[config.mk]
export PLATFORM = ihp-sg13g2
export DESIGN_NAME = result_uart_tx_flat
export DESIGN_NICKNAME = d
export VERILOG_FILES = /design/src/rtl/result_uart_tx_pkg.sv /design/src/rtl/result_uart_tx_if.sv /design/src/rtl/result_uart_tx_baud_tick_gen.sv /design/src/rtl/result_uart_tx.sv /design/src/flat_wrapper.sv
export SDC_FILE = /design/constraint.sdc
export NUM_CORES = 1
export LEC_CHECK = 0
export ABC_CLOCK_PERIOD_IN_PS = 1900
export BUFFER_PORTS_ARGS = -buffer_cell sg13g2_buf_2
export CAP_MARGIN = 10
export CORE_MARGIN = 30
export CORE_UTILIZATION = 50
export DETAILED_ROUTE_END_ITERATION = 8
export PLACE_DENSITY = 0.71
export SETUP_SLACK_MARGIN = 0.5
export SLEW_MARGIN = 20
export SYNTH_ARGS = -nofsm -noshare
export SYNTH_HDL_FRONTEND = slang
export SYNTH_HIERARCHICAL = 1
export SYNTH_SLANG_ARGS = --single-unit
[constraint.sdc]
create_clock -name clk -period 1.9 [get_ports clk]
set_input_delay 0.095 -clock clk [delete_from_list [all_inputs] [get_ports clk]]
set_output_delay 0.095 -clock clk [all_outputs]
set_load 0.02 [all_outputs]
[src/rtl/result_uart_tx_pkg.sv]
// Shared types and helpers for the result UART transmitter (and a future receiver).
package result_uart_pkg;

    typedef enum logic [2:0] {
        IDLE,
        START,
        DATA,
        PARITY,
        STOP
    } txState_t;

    // Upper bits of an error frame; the low three bits carry the FIFO error flags.
    localparam logic [6:0] ERR_PREFIX = 7'b1111111;

    function automatic logic evenParity(input logic [31:0] word);
        return ^word;
    endfunction

endpackage

[src/rtl/result_uart_tx_if.sv]
// Sequencer-to-transmitter handshake: word/error in, serial line and status out.
interface result_uart_tx_if #(
    parameter int DATA_W = 10
);
    logic [DATA_W-1:0] result_tr;
    logic [2:0]        error_reg;
    logic              send;
    logic              t;
    logic              ready_next;
    logic              busy;

    modport master (
        output result_tr, error_reg, send,
        input  t, ready_next, busy
    );

    modport slave (
        input  result_tr, error_reg, send,
        output t, ready_next, busy
    );
endinterface

[src/rtl/result_uart_tx_baud_tick_gen.sv]
// Baud divider: one-cycle tick on the last clock of every CLKS_PER_BIT-cycle bit period.
module baud_tick_gen #(
    parameter int CLKS_PER_BIT = 434
) (
    input  logic clk,
    input  logic rst_n,
    input  logic i_enable,
    input  logic i_clear,
    output logic o_tick
);
    localparam int               CNT_W = $clog2(CLKS_PER_BIT);
    localparam logic [CNT_W-1:0] LAST  = CNT_W'(CLKS_PER_BIT - 1);

    logic [CNT_W-1:0] r_count;

    // Held at zero while disabled so every frame starts on a full bit period.
    always_ff @(posedge clk or negedge rst_n) begin
        if (!rst_n) begin
            r_count <= '0;
        end else if (i_clear || !i_enable || (r_count == LAST)) begin
            r_count <= '0;
        end else begin
            r_count <= r_count + 1'b1;
        end
    end

    assign o_tick = i_enable && (r_count == LAST);
endmodule

[src/rtl/result_uart_tx.sv]
// Frames a result word or error code as start/data(LSB first)/parity/stop and shifts it out on t.
import result_uart_pkg::*;

module result_uart_tx #(
    parameter int CLKS_PER_BIT = 434,
    parameter int DATA_W       = 10,
    parameter int PARITY_EN    = 1
) (
    input logic             clk,
    input logic             rst_n,
    result_uart_tx_if.slave bus
);
    localparam int               BIT_W    = (DATA_W > 1) ? $clog2(DATA_W) : 1;
    localparam logic [BIT_W-1:0] LAST_BIT = BIT_W'(DATA_W - 1);

    txState_t          r_state, w_stateNext;
    logic [DATA_W-1:0] r_shift, w_shiftNext, w_word;
    logic [BIT_W-1:0]  r_bitCnt, w_bitCntNext;
    logic              r_parity, w_parityNext;
    logic              r_t, w_tNext;
    logic              r_readyNext, w_readyNextNext;
    logic              r_busy, w_busyNext;
    logic              w_accept, w_tick, w_frameActive;

    assign w_word = (bus.error_reg != 3'b000) ? DATA_W'({ERR_PREFIX, bus.error_reg})
                                              : bus.result_tr;
    assign w_frameActive = (r_state != IDLE);

    baud_tick_gen #(.CLKS_PER_BIT(CLKS_PER_BIT)) u_baud (
        .clk      (clk),
        .rst_n    (rst_n),
        .i_enable (w_frameActive),
        .i_clear  (w_accept),
        .o_tick   (w_tick)
    );

    always_comb begin
        w_stateNext     = r_state;
        w_shiftNext     = r_shift;
        w_bitCntNext    = r_bitCnt;
        w_parityNext    = r_parity;
        w_tNext         = r_t;
        w_readyNextNext = 1'b0;
        w_busyNext      = r_busy;
        w_accept        = 1'b0;
        unique case (r_state)
            IDLE: begin
                w_tNext = 1'b1;
                if (bus.send) begin
                    w_accept     = 1'b1;
                    w_stateNext  = START;
                    w_shiftNext  = w_word;
                    w_bitCntNext = '0;
                    w_parityNext = (PARITY_EN != 0) ? evenParity(32'(w_word)) : 1'b0;
                    w_tNext      = 1'b0;
                    w_busyNext   = 1'b1;
                end
            end
            START: begin
                if (w_tick) begin
                    w_stateNext = DATA;
                    w_tNext     = r_shift[0];
                end
            end
            DATA: begin
                if (w_tick) begin
                    if (r_bitCnt == LAST_BIT) begin
                        if (PARITY_EN != 0) begin
                            w_stateNext = PARITY;
                            w_tNext     = r_parity;
                        end else begin
                            w_stateNext = STOP;
                            w_tNext     = 1'b1;
                        end
                    end else begin
                        w_shiftNext  = r_shift >> 1;
                        w_tNext      = w_shiftNext[0];
                        w_bitCntNext = r_bitCnt + 1'b1;
                    end
                end
            end
            PARITY: begin
                if (w_tick) begin
                    w_stateNext = STOP;
                    w_tNext     = 1'b1;
                end
            end
            STOP: begin
                if (w_tick) begin
                    w_stateNext     = IDLE;
                    w_tNext         = 1'b1;
                    w_busyNext      = 1'b0;
                    w_readyNextNext = 1'b1;
                end
            end
            default: begin
                w_stateNext = IDLE;
                w_tNext     = 1'b1;
                w_busyNext  = 1'b0;
            end
        endcase
    end

    // Line and status are registered so t never glitches and falls exactly on the accept edge.
    always_ff @(posedge clk or negedge rst_n) begin
        if (!rst_n) begin
            r_state     <= IDLE;
            r_shift     <= '0;
            r_bitCnt    <= '0;
            r_parity    <= 1'b0;
            r_t         <= 1'b1;
            r_readyNext <= 1'b0;
            r_busy      <= 1'b0;
        end else begin
            r_state     <= w_stateNext;
            r_shift     <= w_shiftNext;
            r_bitCnt    <= w_bitCntNext;
            r_parity    <= w_parityNext;
            r_t         <= w_tNext;
            r_readyNext <= w_readyNextNext;
            r_busy      <= w_busyNext;
        end
    end

    assign bus.t          = r_t;
    assign bus.ready_next = r_readyNext;
    assign bus.busy       = r_busy;
endmodule

[src/flat_wrapper.sv]
// flat-port wrapper written by rule: the top's interface ports become plain ports
module result_uart_tx_flat 
#(
    parameter int CLKS_PER_BIT = 434,
    parameter int DATA_W       = 10,
    parameter int PARITY_EN    = 1
)
  (clk, rst_n, bus_result_tr, bus_error_reg, bus_send, bus_t, bus_ready_next, bus_busy);
  result_uart_tx_if #(.DATA_W(DATA_W)) bus_i ();
  input logic clk;
  input logic rst_n;
  input wire logic [$bits(bus_i.result_tr)-1:0] bus_result_tr;
  input wire logic [$bits(bus_i.error_reg)-1:0] bus_error_reg;
  input wire logic [$bits(bus_i.send)-1:0] bus_send;
  output wire logic [$bits(bus_i.t)-1:0] bus_t;
  output wire logic [$bits(bus_i.ready_next)-1:0] bus_ready_next;
  output wire logic [$bits(bus_i.busy)-1:0] bus_busy;
  assign bus_i.result_tr = bus_result_tr;
  assign bus_i.error_reg = bus_error_reg;
  assign bus_i.send = bus_send;
  assign bus_t = bus_i.t;
  assign bus_ready_next = bus_i.ready_next;
  assign bus_busy = bus_i.busy;
  result_uart_tx #(.CLKS_PER_BIT(CLKS_PER_BIT), .DATA_W(DATA_W), .PARITY_EN(PARITY_EN)) u_core (.clk(clk), .rst_n(rst_n), .bus(bus_i));
endmodule
After elaboration in Yosys (flattened, before gate mapping)
Index checks and enable logic that the tools add are counted.
Storage, ports and cells
  bits in registers: 30
  RAM bits: 0
  bits in latches: 0
  word-level logic and storage cells: 71
  bits in read-only memories: 0
  memories kept: 0
  bits of input ports: 16
Operators by class
  multipliers: 0
  bitwise gates (word level): 1
  shift-type cells: 0
  multiplexer cells: 30
  add/sub/neg operators: 2
  reductions and logical operators: 16
  magnitude comparators: 0
  divide/modulo/power cells: 0
  eq/ne operators: 14
Operator list (number)
  $mux W10: 4
  $reduce_xor A32 Y1: 1
  $pmux W10 S2: 1
  $mux W3: 6
  $pmux W3 S5: 1
  $mux W4: 3
  $ne A2 B2 Y1 const B: 6
  $mux W1: 11
  $add A9 B1 Y9 const B: 1
  $eq A9 B9 Y1 const B: 1
  $mux W9: 1
  $pmux W4 S2: 1
  $eq A3 B2 Y1 const B: 2
  $reduce_and A3 Y1: 2
  $reduce_and A6 Y1: 1
  $reduce_bool A3 Y1: 2
  $add A4 B1 Y4 const B: 1
  $eq A4 B4 Y1 const B: 1
  $ne A2 B1 Y1 const B: 2
  $pmux W1 S4: 1
  $reduce_and A4 Y1: 1
  $eq A3 B1 Y1 const B: 1
  $eq A3 B3 Y1 const B: 1
  $logic_not A3 Y1: 1
  other kinds (9): 10

Depth between registers and ports, before layout
Gate-level depths: netlist of run 1.
  word-level depth: 5
  gate-level depth with buffers: 10
  depth with buffers taken out: 8

Cells and area by module
The synthesis of run 1 kept the hierarchy.
Modules (own cells, without submodules)
  result_uart_tx: cells each 142, area an instance 2190.0 um2, instances 1, seq. area each 1028.8 um2
  baud_tick_gen: cells each 51, area an instance 889.1 um2, instances 1, seq. area each 440.9 um2

Worst setup path after synthesis of run 1
No wires, ideal clock.
  path kind: flip-flop to flip-flop
  start: register u_core.u_baud.r_count[1]
  end: register u_core.r_shift[1]
  arrival: 1.400 ns
  library setup time: 0.121 ns
  cell stages (with the launch flop): 11
  slack: 0.379 ns
  data required time: 1.779 ns
  path through: dfrbpq_1 -> nand2b_2 -> nor4_2 -> and3_1 -> nand2_1 -> a21oi_1 -> o21ai_1 -> buf_2 -> buf_4 -> a221oi_1 -> inv_1
On the way
  longest elaborated chain between the ends: 4
RTL lines
  from (decl): RTL line result_uart_tx_baud_tick_gen.sv:14  | logic [CNT_W-1:0] r_count;
  from (signal assigned): RTL line result_uart_tx_baud_tick_gen.sv:23  | r_count <= r_count + 1'b1;
  $eq A9 B9 Y1: RTL line result_uart_tx_baud_tick_gen.sv:27  | assign o_tick = i_enable && (r_count == LAST);
  $logic_and A1 B1 Y1: RTL line result_uart_tx_baud_tick_gen.sv:27
  via u_core.w_tick: RTL line result_uart_tx.sv:23  | logic w_accept, w_tick, w_frameActive;
  $ne A2 B2 Y1 (no source line)
  $reduce_and A4 Y1 (no source line)
  to (signal assigned): RTL line result_uart_tx.sv:116  | r_shift <= w_shiftNext;
  to (decl): RTL line result_uart_tx.sv:17  | logic [DATA_W-1:0] r_shift, w_shiftNext, w_word;
The timed path passes the listed nets, and every way through them passes these cells.
A chain may end at the register's enable or synchronous reset.

Worst setup path after layout of run 1
  start: register u_core.u_baud.r_count[1]
  end: register u_core.r_bitCnt[3]
On the way
  longest elaborated chain between the ends: 4
RTL lines
  $eq A9 B9 Y1: RTL line result_uart_tx_baud_tick_gen.sv:27
  $logic_and A1 B1 Y1: RTL line result_uart_tx_baud_tick_gen.sv:27
  via u_core.w_tick: RTL line result_uart_tx.sv:23
  $ne A2 B2 Y1 (no source line)
  $reduce_and A4 Y1 (no source line)
  to (signal assigned): RTL line result_uart_tx.sv:117  | r_bitCnt <= w_bitCntNext;
  to (decl): RTL line result_uart_tx.sv:18  | logic [BIT_W-1:0] r_bitCnt, w_bitCntNext;
The timed path passes the listed nets, and every way through them passes these cells.

==> run summary, run 1 <==
unrepaired setup endpoints after global routing - yes
cell internal pwr - 1.28 mW
Mapped Area - 3080 um2
CTS buffer count - 9
Cell Count Post-Placement - 216
final core utilization - 61.0%
Sw Ratio - 19.5%
clock latency on the worst-skew pair - 220 ps
initial antenna violation count - 0
final RePlAce weighted congestion - 0.481
CTS sink count - 30
Area contributors post-synth - dfrbpq_1, nand2_1, o21ai_1, a221oi_1, xnor2_1
Tightest Pin Transition - 237 ps
Place WS - 341 ps
DR iter-0 viols - 99
drt pass-1 iters - 4
Final Non-Filler Cells - 246
Core ar. - 5880 um2
share of the yosys chip area belonging to registers - 47.7%
HP Start - bus_result_tr[3]
Period minus WS final - 1400 ps
Max-slew headroom - 90.5%
die width - 138 um
Clk pin slew, worst setup/hold paths - 40 ps
Metal2 wire length - 3030 um
RR Startpoint - u_core/u_baud/r_count[1]$_DFF_PN0_
Critical Path End Type - register
fmax - 712 MHz
Critical Path AT - 1500 ps
routed length on Metal3 - 2430 um
# H-tree levels - 3
via count - 1,579
number of nets in the layout - 257
WS Path Type - register to register
syn_area_per_cell - 16.0 um2
most frequent cells in the layout - buf_1, nand2_1, dfrbpq_1, buf_2, o21ai_1
share of the synthesized area in the top cell type - 47.7%
flops & latches, synth - 30
Max Transition Viols Final - 0
GR Overflow Total - 0
final setup vio count - 0
outcome - finished clean
Power Dens Cells - 445 nW/um2
antenna-violating nets left - 0
Post-Syn Instances - 193
maxcap violations - 0
critical-path maximum fanout - 5
Fin Setup TNS - 0 ps
Yosys top cell by area - dfrbpq_1
Metal4 wire len - 179 um
sequential power share - 64.9%
Tightest Hold Check Type - input port to register
first-pass GRT wire length - 8860 um
Sw Pwr - 311 uW
Detail Placement HPWL - 4210 um
leakage power total - 161 nW
max-fanout violation count - 0
CTS tree - done
Clock power frac - 22.6%
I/O pins - 19
total track usage - 3.98%
Vias/cell - 6.42
YS warnings - 5
I/O Buffers - 18
Tap Count - 0
final wirelength - 5640 um
Final period util - 73.9%
Initial Util - 52.4%
Final Hold Vio Count - 0
Hold Slack - 101 ps
Max clock buf depth - 2
Crit. Startpoint - u_core/u_baud/r_count[1]$_DFF_PN0_
Synthesized Nets - 209
required time of the worst setup path - 2000 ps
Comb power frac - 12.5%
# DRC - 0
Final Worst Setup Slack - 495 ps
critical path launch point type - register
largest net degree at the start of global routing - 9
hold buffers post-CTS - 0
share of cells above drive strength 1 - 20.3%
drt wl/cell - 22.9 um
clock root buffer - buf_4
diode count - 0
die height - 138 um
number of core rows - 20
Yosys cell types - 28
number of global-route vias before repair - 1,541
skew final - 4.94 ps
P&R area growth vs syn - 16.4%
die area - 19,200 um2
VDD IR max - 2350 uV
[power groups by stage]
stage                     Sequential (mW)  Clock, mW  Combinational, mW
after floorplan                      1.02          0              0.124
after global placement               1.03          0              0.166
after detailed placement             1.04          0              0.171
after CTS                            1.03      0.372              0.174
after global routing                 1.04      0.398              0.217
final                                1.04      0.361              0.199
[stage by stage]
| stage | power [mW] | cell area [um2] |
|---|---|---|
| finish | 1.60 | 3590 |
| global route | 1.66 | 3590 |
| CTS | 1.58 | 3480 |
| detailed placement | 1.21 | 3270 |
| global placement | 1.19 | 3270 |
| floorplan | 1.14 | 3120 |
[area by class of cell]
class,instances,area [um2]
clock inverters,2,10.9
clock buffers,14,167
fillers,311,2290
flip-flops and latches,30,1480
multi-input cells,145,1500
inverters,11,61.7
repair buffers,44,367
[path summary, 6_finish.rpt]
check                                                     end  slack (ps)  cells past startpoint
min in group asynchronous      u_core/r_bitCnt[3]$_DFFE_PN0P_         270                      2
min reg2reg                     u_core/r_shift[9]$_DFFE_PN0P_         300                      2
max reg2reg                    u_core/r_bitCnt[3]$_DFFE_PN0P_         500                     10
max in group asynchronous  u_core/u_baud/r_count[7]$_DFF_PN0_        1320                      3
min                             u_core/r_shift[3]$_DFFE_PN0P_         100                      3
max                            u_core/r_bitCnt[3]$_DFFE_PN0P_         500                     10
[layer usage]
layer   up-vias  GRT usage (%)  share of wire (%)
Metal4        0              0                3.2
Metal5        -              0                  0
Metal3       52           6.44                 43
Metal1      802              -                  -
Metal2      725           9.87                 54
[state kept, by name, indices dropped and copies added (netlist names)]
signal and cells:
u_core/bus.busy 1, u_core/r_parity 1, u_core/bus.t 1, u_core/r_shift 10
u_core/r_state 3, u_core/u_baud/r_count 9, u_core/bus.ready_next 1, u_core/r_bitCnt 4
[Yosys cell counts (all sizes together)]
cell / count
dfrbpq: 30
nand2: 28
o21ai: 20
a221oi: 11
inv: 11
nor2: 11
a21oi: 10
nand3: 9
nand2b: 8
buf: 7
or2: 7
xnor2: 7
nand4: 6
or3: 6
mux2: 4
nor2b: 4
and3: 3
nor3: 3
and2: 2
or4: 2
xor2: 2
a21o: 1
nor4: 1
[critical path, cell delays in order (launching register included)]
cell and delay [ps]:
dfrbpq_2 200, nand2b_2 110, nor4_2 150, and3_2 180, nand2_2 60, a21oi_2 80
o21ai_1 110, buf_1 100, buf_2 80, or3_1 150, a21oi_2 60
[kinds of logic after synthesis]
kind of cell	Yosys count	share of synthesized area, %
compound gates	42	14.4
xor+xnor	9	4.24
buf+inv	18	4.30
flops	30	47.7
mux	4	2.36
simple gates	90	26.9
[what timing repair did]
action / in CTS / in global routing
resized for setup: 3 / 11
setup buffers: 4 / 10
endpoints found under the setup margin: 14 / 18
pin swaps: 2 / 11
hold endpoints to repair: 0 / 0
Note: power is estimated with default switching activity, not from simulation.
==> run 2: changes to the inputs <==
--- a/config.mk
+++ b/config.mk
@@ -5,13 +5,13 @@
 export SDC_FILE = /design/constraint.sdc
 export NUM_CORES = 1
 export LEC_CHECK = 0
-export ABC_CLOCK_PERIOD_IN_PS = 1900
+export ABC_CLOCK_PERIOD_IN_PS = 1100
 export BUFFER_PORTS_ARGS = -buffer_cell sg13g2_buf_2
 export CAP_MARGIN = 10
 export CORE_MARGIN = 30
 export CORE_UTILIZATION = 50
 export DETAILED_ROUTE_END_ITERATION = 8
-export PLACE_DENSITY = 0.71
+export PLACE_DENSITY = 0.74
 export SETUP_SLACK_MARGIN = 0.5
 export SLEW_MARGIN = 20
 export SYNTH_ARGS = -nofsm -noshare
==> constraint.sdc (replaced) <==
create_clock -name clk -period 1.1 [get_ports clk]
set_input_delay 0.055 -clock clk [delete_from_list [all_inputs] [get_ports clk]]
set_output_delay 0.055 -clock clk [all_outputs]
set_load 0.02 [all_outputs]
==> run 2 against run 1 <==
Against the previous run: die area did not move; global-route usage rose by 0.45 points; highest routed layer unchanged; hold slack got worse by 39 ps; sequential share of layout area fell by 4.2 points; sequential cell count did not move; via count rose by 6.0%; clock power rose by 73%; the run now ends with setup timing unresolved; utilization rose by 6.9 points; count of clock-buffer cells in the layout did not move; combinational power rose by 120%; largest power group unchanged; final cell count rose by 14%.
==> run summary, run 2 (synthesis results as in run 1) <==
outcome - finished with violations
failing checks - setup timing
number of nets in the layout - 292
Final Worst Setup Slack - -193 ps
I/O pins - 19
max-fanout violation count - 0
Hold EP - u_core/r_shift[3]$_DFFE_PN0P_
drt pass-1 iters - 4
share of cells above drive strength 1 - 25.3%
Core ar. - 5880 um2
die width - 138 um
die area - 19,200 um2
# DRC - 0
Critical Path AT - 1390 ps
HP Start - bus_result_tr[3]
worst-path cell chain - nand2b_1, nor4_2, and3_2, nand2_2, a21oi_2, o21ai_1, buf_4, or3_1, a21oi_2
required time of the worst setup path - 1200 ps
commonest non-fill, non-tap cell in the layout - buf_1
clock latency on the worst-skew pair - 220 ps
Tap Count - 0
critical-path maximum fanout - 8
hold depth - 3
Worst R2R End - u_core/r_bitCnt[1]$_DFFE_PN0P_
Metal3 Resource Use GR - 6.78%
Tightest Hold Check Type - input port to register
Power Dens Cells - 698 nW/um2
critical path launch point type - register
PnR Total Power - 2.78 mW
Period minus WS final - 1290 ps
number of global-route vias before repair - 1,591
WS Path Type - register to register
VDD IR max - 3840 uV
Max clock buf depth - 2
Top Registers - u_core/r_shift (10), u_core/u_baud/r_count (9), u_core/r_bitCnt (4)
unrepaired setup endpoints after global routing - yes
Cell Count Post-Placement - 251
leakage power total - 143 nW
final core utilization - 67.9%
most frequent cells in the layout - buf_1, buf_2, dfrbpq_1, o21ai_1, nand2_1
Final Hold Vio Count - 0
Max-slew headroom - 90.9%
clock root buffer - buf_4
final setup vio count - 19
P&R area growth vs syn - 29.6%
I/O Buffers - 18
Critical Path End Type - register
Vias/cell - 5.95
flop2flop setup slack - -190 ps
Metal4 usage - 0%
Detail Placement HPWL - 4690 um
GR Overflow Total - 0
Register-to-Register Path Depth - 9
Max Transition Viols Final - 0
Final period util - 118%
RR Startpoint - u_core/u_baud/r_count[2]$_DFF_PN0_
via count - 1,673
largest net degree at the start of global routing - 9
DR iter-0 viols - 92
Final Non-Filler Cells - 281
diode count - 0
first-pass GRT wire length - 9690 um
Top Usage Layer GRT - Metal2
Metal2 Track Usage GR - 11.5%
antenna-violating nets left - 0
# H-tree levels - 3
number of core rows - 20
CTS buffer count - 9
skew final - 7.51 ps
CTS sink count - 30
initial antenna violation count - 0
Clk pin slew, worst setup/hold paths - 40 ps
max FFs per register - 10
Initial Util - 52.4%
CTS tree - done
fmax - 774 MHz
total track usage - 4.43%
final wirelength - 6280 um
die height - 138 um
drt wl/cell - 22.3 um
register bank with the most flops - u_core/r_shift
worst stage delay on the critical path - 190 ps
maxcap violations - 0
crit path max-delay cell type - dfrbpq_2
Tightest Pin Transition - 227 ps
final RePlAce weighted congestion - 0.508
Fin Setup TNS - -2370 ps
most used cell, CP - a21oi_2
-- run 2: cell count changes in the layout (fill, tap and decap cells not counted), moves of 2 or more --
cell and change:
buf_1 +27, buf_2 +2, buf_8 +6, nand2_1 -8, nand2_2 +8
-- run 2: critical path, delay by kind of cell, from the launching register on --
kind	cells	cell delay, ps
compound gates	3	230
buf+inv	1	110
flops	1	190
simple gates	5	650
-- run 2: stage by stage --
step / hold WS (ps) / cell area [um2] / setup WS, ps
after floorplan: 152 / 3150 / -363
after global placement: 283 / 3580 / -149
after detailed placement: 278 / 3580 / -202
after CTS: 51.2 / 3860 / -193
after global routing: 52.4 / 3990 / -279
final: 62.4 / 3990 / -193
-- run 2: report_power, final --
part / total [mW] / switching [mW] / internal, mW
clock: 0.626 / 0.271 / 0.355
combinational: 0.430 / 0.217 / 0.213
sequential: 1.73 / 0.0573 / 1.67
total: 2.78 / 0.545 / 2.24
-- run 2: timing repair --
item | CTS | global route
pin swaps | 14 | 7
setup buffers | 5 | 9
hold buffers | 0 | 0
resized for setup | 13 | 17
endpoints found under the setup margin | 32 | 32
-- run 2: metal layers --
metal | up-vias | wire [um]
Metal1 | 879 | -
Metal2 | 757 | 3440
Metal3 | 37 | 2680
Metal4 | 0 | 152
Metal5 | - | 0
-- run 2: worst max-delay path by stage --
stage                                       startpoint                             end  depth (start not counted)
finish              u_core/u_baud/r_count[2]$_DFF_PN0_  u_core/r_bitCnt[1]$_DFFE_PN0P_                          9
global route        u_core/u_baud/r_count[2]$_DFF_PN0_  u_core/r_bitCnt[3]$_DFFE_PN0P_                          9
CTS                 u_core/u_baud/r_count[2]$_DFF_PN0_   u_core/r_shift[2]$_DFFE_PN0P_                          9
detailed placement  u_core/u_baud/r_count[6]$_DFF_PN0_   u_core/r_shift[2]$_DFFE_PN0P_                          9
global placement    u_core/u_baud/r_count[3]$_DFF_PN0_   u_core/r_shift[4]$_DFFE_PN0P_                         10
floorplan           u_core/u_baud/r_count[3]$_DFF_PN0_   u_core/r_shift[1]$_DFFE_PN0P_                         10
-- run 2: final cells by class --
class	instances	area [um2]
fillers	289	1890
repair buffers	79	722
clock buffers	14	167
clock inverters	2	10.9
multi-input cells	145	1540
flip-flops and latches	30	1480
inverters	11	67.1
==> run 3: changes to the inputs <==
--- a/config.mk
+++ b/config.mk
@@ -10,6 +10,7 @@
 export CAP_MARGIN = 10
 export CORE_MARGIN = 30
 export CORE_UTILIZATION = 50
+export CTS_BUF_LIST = sg13g2_buf_2 sg13g2_buf_4 sg13g2_buf_8
 export DETAILED_ROUTE_END_ITERATION = 8
 export PLACE_DENSITY = 0.74
 export SETUP_SLACK_MARGIN = 0.5
==> run 3 against run 2 <==
Against the previous run: the flow still finishes with violations (setup timing); largest cell class unchanged; power is 0.81% higher; setup slack worse by 37 ps; first-iteration DRC count is 16% lower; final area hardly changed.
==> run summary, run 3 (synthesis results as in run 1) <==
Hold Slack - 57.4 ps
Max-slew headroom - 90.9%
Final Worst Setup Slack - -230 ps
share of cells above drive strength 1 - 27.6%
CTS tree - done
die height - 138 um
initial antenna violation count - 0
Place WS - -202 ps
clock latency on the worst-skew pair - 220 ps
CTS sink count - 30
Tightest Hold Check Type - input port to register
Max Transition Viols Final - 0
fmax - 752 MHz
I/O pins - 19
register bank with the most flops - u_core/r_shift
number of nets in the layout - 290
Fin Setup TNS - -2890 ps
WS Path Type - register to register
max-fanout violation count - 0
critical-path maximum fanout - 8
Clk pin slew, worst setup/hold paths - 40 ps
# H-tree levels - 3
drt wl/cell - 22.7 um
Final Hold Vio Count - 0
drt pass-1 iters - 4
hold buffers post-CTS - 0
Period minus WS final - 1330 ps
max FFs per register - 10
Tap Count - 0
skew final - 9.74 ps
# DRC - 0
total track usage - 4.52%
Final Non-Filler Cells - 279
outcome - finished with violations
DR iter-0 viols - 77
VDD IR max - 5370 uV
Final period util - 121%
required time of the worst setup path - 1200 ps
Critical Path End Type - register
antenna-violating nets left - 0
clock root buffer - buf_4
final wirelength - 6330 um
first-pass GRT wire length - 9900 um
critical path launch point type - register
Vias/cell - 5.99
leakage power total - 142 nW
commonest non-fill, non-tap cell in the layout - buf_1
die area - 19,200 um2
CTS buffer count - 9
P&R area growth vs syn - 29.5%
Core ar. - 5880 um2
Tightest Pin Transition - 228 ps
hold depth - 3
I/O Buffers - 18
final RePlAce weighted congestion - 0.508
GR Overflow Total - 0
Cell Count Post-Placement - 251
most used cell, CP - a21oi_2
Detail Placement HPWL - 4690 um
diode count - 0
Max clock buf depth - 2
PnR Total Power - 2.81 mW
number of core rows - 20
Register-to-Register Path Depth - 9
Initial Util - 52.4%
failing checks - setup timing
maxcap violations - 0
Critical Path AT - 1430 ps
largest net degree at the start of global routing - 9
unrepaired setup endpoints after global routing - yes
most frequent cells in the layout - buf_1, buf_2, dfrbpq_1, o21ai_1
via count - 1,671
number of global-route vias before repair - 1,613
final setup vio count - 18
worst-path cell chain - nand2b_1, nor4_2, and3_2, nand2_2, a21oi_2, o21ai_1, buf_4, or3_1, a21oi_2
Power Dens Cells - 704 nW/um2
crit path max-delay cell type - dfrbpq_2
die width - 138 um
worst stage delay on the critical path - 190 ps
Top Registers - u_core/r_shift (10), u_core/u_baud/r_count (9), u_core/r_bitCnt (4)
-- run 3: power breakdown --
part / total (mW) / internal (mW) / switching [mW]
sequential: 1.73 / 1.67 / 0.0600
combinational: 0.411 / 0.199 / 0.212
clock: 0.665 / 0.390 / 0.274
-- run 3: routing by layer --
| metal | global-route usage, % | wire length (um) |
|---|---|---|
| Metal5 | 0 | 0 |
| Metal2 | 11.9 | 3490 |
| Metal4 | 0 | 190 |
| Metal3 | 6.76 | 2650 |
-- run 3: layout make-up --
type / instances / area (um2)
clock inverters: 2 / 10.9
fillers: 294 / 1890
clock buffers: 14 / 176
flip-flops and latches: 30 / 1480
inverters: 11 / 67.1
multi-input cells: 145 / 1550
repair buffers: 77 / 704
-- run 3: what timing repair did --
action	in CTS	in global routing
pin swaps	15	6
hold endpoints to repair	0	0
cloned	0	0
resized for setup	20	11
setup buffers	6	6
setup endpoints to repair	32	31
-- run 3: path summary, 6_finish.rpt --
check / to / startpoint / slack [ps]
worst max-delay path: u_core/r_bitCnt[1]$_DFFE_PN0P_ / u_core/u_baud/r_count[2]$_DFF_PN0_ / -230
worst min-delay path: u_core/r_shift[3]$_DFFE_PN0P_ / bus_result_tr[3] / 60
worst max register to register: u_core/r_bitCnt[1]$_DFFE_PN0P_ / u_core/u_baud/r_count[2]$_DFF_PN0_ / -230
worst min register to register: u_core/r_shift[9]$_DFFE_PN0P_ / u_core/r_shift[9]$_DFFE_PN0P_ / 300
max in group asynchronous: u_core/u_baud/r_count[7]$_DFF_PN0_ / rst_n / 720
min in group asynchronous: u_core/bus.busy$_DFFE_PN0P_ / rst_n / 70
-- run 3: worst max-delay path: cells and delay by family, from the launching register on --
| family | cells | cell delay [ps] |
|---|---|---|
| simple gates | 5 | 660 |
| flops | 1 | 190 |
| compound gates | 3 | 260 |
| buf+inv | 1 | 120 |
-- run 3: per-stage QoR --
step | area, um2 | util [%]
after floorplan | 3150 | -
after global placement | 3580 | 61.0
after detailed placement | 3580 | 61.0
after CTS | 3900 | 66.4
after global routing | 3990 | 67.8
final | 3990 | 67.8
